$ cat src/rtl/capstone_pkg.sv
// Shared types and limits for the Capstone arithmetic datapath.
package capstone_pkg;

  typedef enum logic [1:0] {
    IDLE = 2'd0,
    RUN  = 2'd1,
    DONE = 2'd2
  } state_t;

  localparam int CAPSTONE_MAX_WIDTH = 32;

endpackage

$ cat src/rtl/full_subtractor.sv
// One-bit full subtractor: d = x - y - Bin, Bout set when the result borrows.
module full_subtractor (
  input  logic x,
  input  logic y,
  input  logic Bin,
  output logic d,
  output logic Bout
);

  assign d    = x ^ y ^ Bin;
  assign Bout = (~x & y) | (~(x ^ y) & Bin);

endmodule

$ cat src/rtl/serial_subtractor_ctrl.sv
// Bit-serial A - B controller: walks one full_subtractor over WIDTH cycles, LSB
// first, with a start/busy/done handshake.
//
//   state | meaning
//   IDLE  | waiting for start; operands captured on the accepting edge
//   RUN   | one bit per cycle through u_fs, result shifts in from the MSB
//   DONE  | diff/bout freshly loaded, done pulses for this one cycle
module serial_subtractor_ctrl
  import capstone_pkg::*;
#(
  parameter int WIDTH = 8
) (
  input  logic             clk,
  input  logic             rst,
  input  logic             start,
  input  logic [WIDTH-1:0] a,
  input  logic [WIDTH-1:0] b,
  output logic             busy,
  output logic             done,
  output logic [WIDTH-1:0] diff,
  output logic             bout
);

  localparam int             CNT_W    = $clog2(WIDTH) + 1;
  localparam logic [CNT_W-1:0] CNT_LAST = CNT_W'(WIDTH - 1);

  generate
    if (WIDTH < 1 || WIDTH > CAPSTONE_MAX_WIDTH) begin : g_width_check
      $error("serial_subtractor_ctrl: WIDTH out of range");
    end
  endgenerate

  state_t           state;
  logic [WIDTH-1:0] a_sr;
  logic [WIDTH-1:0] b_sr;
  logic [WIDTH-1:0] r_sr;
  logic [WIDTH-1:0] r_next;
  logic             borrow;
  logic [CNT_W-1:0] cnt;
  logic             fs_d;
  logic             fs_bout;

  full_subtractor u_fs (
    .x    (a_sr[0]),
    .y    (b_sr[0]),
    .Bin  (borrow),
    .d    (fs_d),
    .Bout (fs_bout)
  );

  // Widening before the shift keeps WIDTH=1 legal; the dropped MSB is always 0.
  assign r_next = WIDTH'({fs_d, r_sr} >> 1);

  always_ff @(posedge clk) begin
    if (rst) begin
      state  <= IDLE;
      a_sr   <= '0;
      b_sr   <= '0;
      r_sr   <= '0;
      borrow <= 1'b0;
      cnt    <= '0;
      diff   <= '0;
      bout   <= 1'b0;
    end else begin
      case (state)
        IDLE: begin
          if (start) begin
            a_sr   <= a;
            b_sr   <= b;
            borrow <= 1'b0;
            cnt    <= '0;
            state  <= RUN;
          end
        end
        RUN: begin
          r_sr   <= r_next;
          a_sr   <= a_sr >> 1;
          b_sr   <= b_sr >> 1;
          borrow <= fs_bout;
          cnt    <= cnt + CNT_W'(1);
          if (cnt == CNT_LAST) begin
            diff  <= r_next;
            bout  <= fs_bout;
            state <= DONE;
          end
        end
        DONE:    state <= IDLE;
        default: state <= IDLE;
      endcase
    end
  end

  assign busy = (state == RUN);
  assign done = (state == DONE);

endmodule

$ cat config.mk
export PLATFORM = asap7
export DESIGN_NAME = serial_subtractor_ctrl
export DESIGN_NICKNAME = d
export VERILOG_FILES = /design/src/rtl/capstone_pkg.sv /design/src/rtl/full_subtractor.sv /design/src/rtl/serial_subtractor_ctrl.sv
export SDC_FILE = /design/constraint.sdc
export NUM_CORES = 1
export LEC_CHECK = 0
export ABC_AREA = 1
export BUFFER_PORTS_ARGS = -buffer_cell BUFx2_ASAP7_75t_R
export CAP_MARGIN = 20
export CORE_ASPECT_RATIO = 1.5
export CORE_MARGIN = 2
export CORE_UTILIZATION = 28
export CORNER = TC
export CTS_CLUSTER_SIZE = 20
export DETAILED_ROUTE_END_ITERATION = 6
export PLACE_DENSITY = 0.56
export SLEW_MARGIN = 20
export SYNTH_ARGS = -nofsm -noshare
export SYNTH_HDL_FRONTEND = slang
export SYNTH_HIERARCHICAL = 1
export SYNTH_MINIMUM_KEEP_SIZE = 0
export SYNTH_SLANG_ARGS = --single-unit
$ cat constraint.sdc
# times in ps, capacitances in fF
create_clock -name clk -period 235 [get_ports clk]
set_input_delay 23.5 -clock clk [delete_from_list [all_inputs] [get_ports clk]]
set_output_delay 23.5 -clock clk [all_outputs]
set_load 10 [all_outputs]
==> results by group <==
Floorplan
  – Die height: 16.5 um
  – Core area: 100 sq um
  – I/O pin cnt: 30
  – Die X: 12.4 um
  – Initial Util: 29.2%
  – Row cnt: 45
  – Die area: a little over 200 sq um

Yosys
  – Cell Area, Synth: between 20 and 30 sq um
  – Top-area cell type share of the netlist area: 38.7%
  – Register area share after synthesis: between 30% and 40%
  – Post-Syn Instances: approximately 230
  – Post-synth cell types: 19
  – Syn. warnings: 33
  – Area contributors post-synth: DFFHQNx1 39%, AOI21x1 16%, OAI21x1 9.9%
  – Syn_nets: 249
  – Post-synthesis register bit count: 39
  – Avg Cell Area, Syn: 0.128 sq um
  – Cell taking the most area after synthesis: DFFHQNx1

Global route
  – First-pass GRT wire length: 837 um
  – Vias in the first global route: 1,944
  – GRT Residual Overflow: 0
  – Tot GR Track Use: 3.13%
  – Largest net degree at the start of global routing: 28

Detailed routing
  – Vias: about 1,900
  – Routed wire per std cell: 1.34 um
  – Routed WL: 494 um
  – Antenna-violating nets left: 0
  – Via density: 5.05
  – DR iter-0 viols: 26
  – DRC viols: 0
  – DRT Pass-1 Iters: 2

Layout
  – Nets: between 200 and 300
  – Commonest non-fill, non-tap cells in the layout: 42 x BUFx2, 40 x AOI21x1, 38 x DFFHQNx1, 37 x INVx1
  – Utilization after layout: 36.3%
  – N_diodes: 0
  – Area growth from synthesis to layout: 24.1%
  – Most common cell after layout, fill and taps aside: BUFx2
  – Ratio of cells with drive above 1 in the final layout: 33.6%

Clock tree
  – CTS Sinks: 39
  – CTS tree: built
  – Clk Latency, worst-skew pair: 57 ps
  – CTS max path bufs: 2
  – Clk slew on worst S/H paths: 26 ps
  – Number of CTS-inserted buffers: 5
  – Root Driver: BUFx4
  – H-tree levels: 2

STA
  – Tightest Pin Transition: 97.2 ps
  – Final Max Slew Viols: 0
  – Final period utilization: between 90% and 100%
  – Clock Skews: roughly 3.4 ps
  – Relative slew slack: 69.6%
  – Setup violations, final: 0
  – RSZ-0062 raised after global routing: false
  – Setup TNS Final: 0 ps
  – Final worst slack: 8.52 ps
  – Max Freq: approximately 4400 MHz
  – Final hold violation count: 0
  – Min Clock Period, post-route: 226 ps

Setup path
  – Startpoint types: flop
  – Crit Path Category: reg2out
  – Critical Path RT: between 200 and 250 ps
  – Endpoint class of the critical path: output port
  – CP max FO: 5
  – CP Data Arrival Time: just over 200 ps
  – FF-to-FF setup slack: 15 ps

Place
  – Gpl congestion: 0.512
  – Detailed Place HPWL: around 390 um
  – DP Worst Slack: 9.39 ps
  – Input/output buffers: 29

Power
  – Net Sw Frac: 29.2%
  – Net Switching: 125 uW
  – Sequential share of power: 50.1%
  – Overall power: ~430 uW
  – PwrDens: 11,700 nW/um^2
  – Leak pwr: 0.0292 uW
  – Combinational group share of total power: 19.1%
  – Internal Power: just over 300 uW
  – Clock power frac: 30.8%
  – Max IR drop VDD: 3.22 mV

Job
  – Max Cap Viol: 0

Run status
  – Status: complete, no violations

Min path
  – HP Class: in2reg
==> worst max-delay path: stages, from the launching register on <==
cell      delay [ps]
DFFHQNx2          63
BUFx3             28
NOR2x1            14
BUFx2             39
==> sequential cells by signal, indices dropped and copies added (netlist names) <==
register  count
b_sr          8
a_sr          8
state         2
diff          8
bout          1
r_sr          7
borrow        1
cnt           4
==> layer usage <==
| metal | routed length [um] | global-route usage [%] |
|---|---|---|
| M7 | 0 | 0 |
| M3 | 248 | 6.52 |
| M6 | 0 | 0 |
| M4 | 23 | 1.27 |
| M5 | 25 | 1.53 |
| M2 | 197 | 5.91 |
==> power by group through the flow <==
stage	clock network, uW	registers [uW]	logic, uW
after floorplan	0	222	63.7
after global placement	0	222	77.5
after detailed placement	0	222	77.8
after CTS	136	214	83.1
after global routing	142	215	86.7
final	132	214	81.7
==> final cells by class <==
class,instances,area [sq um]
clock buffers,6,0.714
clock inverters,2,0.175
fillers,532,64.0
inverters,41,1.88
multi-input cells,134,14.9
flip-flops and latches,39,11.4
well taps,90,2.62
repair buffers,58,4.75
==> through the flow <==
stage / area (sq um) / hold WS [ps] / cells
after floorplan: 29.3 / 31.9 / 229
after CTS: 36.4 / 1.92 / 370
after global routing: 36.4 / 1.26 / 370
after detailed placement: 34.2 / 50.5 / 345
final: 36.4 / 2.66 / 370
after global placement: 34.2 / 50.2 / 345
==> cell usage after synthesis <==
cell      instances
AND2x2            1
BUFx2             9
INVx2             2
BUFx3             5
DFFHQNx1         39
OAI21x1          25
FAx1              1
INVx3             2
NOR2x1           25
AO21x1            1
NAND3x1           9
AOI211x1          1
BUFx4f            1
AND3x1            4
OA21x2           20
INVx1            37
AOI21x1          40
NAND2x1           5
NAND2x2           2
==> cell families (layout without fill, tap and decap cells) <==
kind of cell    count (synthesis)  in the layout  synth area share [%]
flops                          39             39                  38.7
buf+inv                        56            107                  10.5
compound gates                 87             87                  33.7
fa+ha+maj                       1              1                 0.695
simple gates                   46             46                  16.3
==> worst paths after layout <==
check / cells past startpoint / endpoint / start
hold / removal: 4 / a_sr[5]$_SDFFE_PP0P_ / a[5]
setup reg to reg: 5 / r_sr[7]$_SDFFE_PP0P_ / state[1]$_SDFFE_PP0P_
hold reg to reg: 1 / cnt[2]$_SDFFE_PP0P_ / cnt[2]$_SDFFE_PP0P_
setup / recovery: 3 / done / state[1]$_SDFFE_PP0P_
==> timing repair <==
item,4_1_cts,5_1_grt
endpoints found under the hold margin,14,0
hold buffers,14,0
endpoints found under the setup margin,1,0
gates resized for setup,2,0
setup buffers,3,0
No activity file was read; power rests on OpenSTA's default activity.
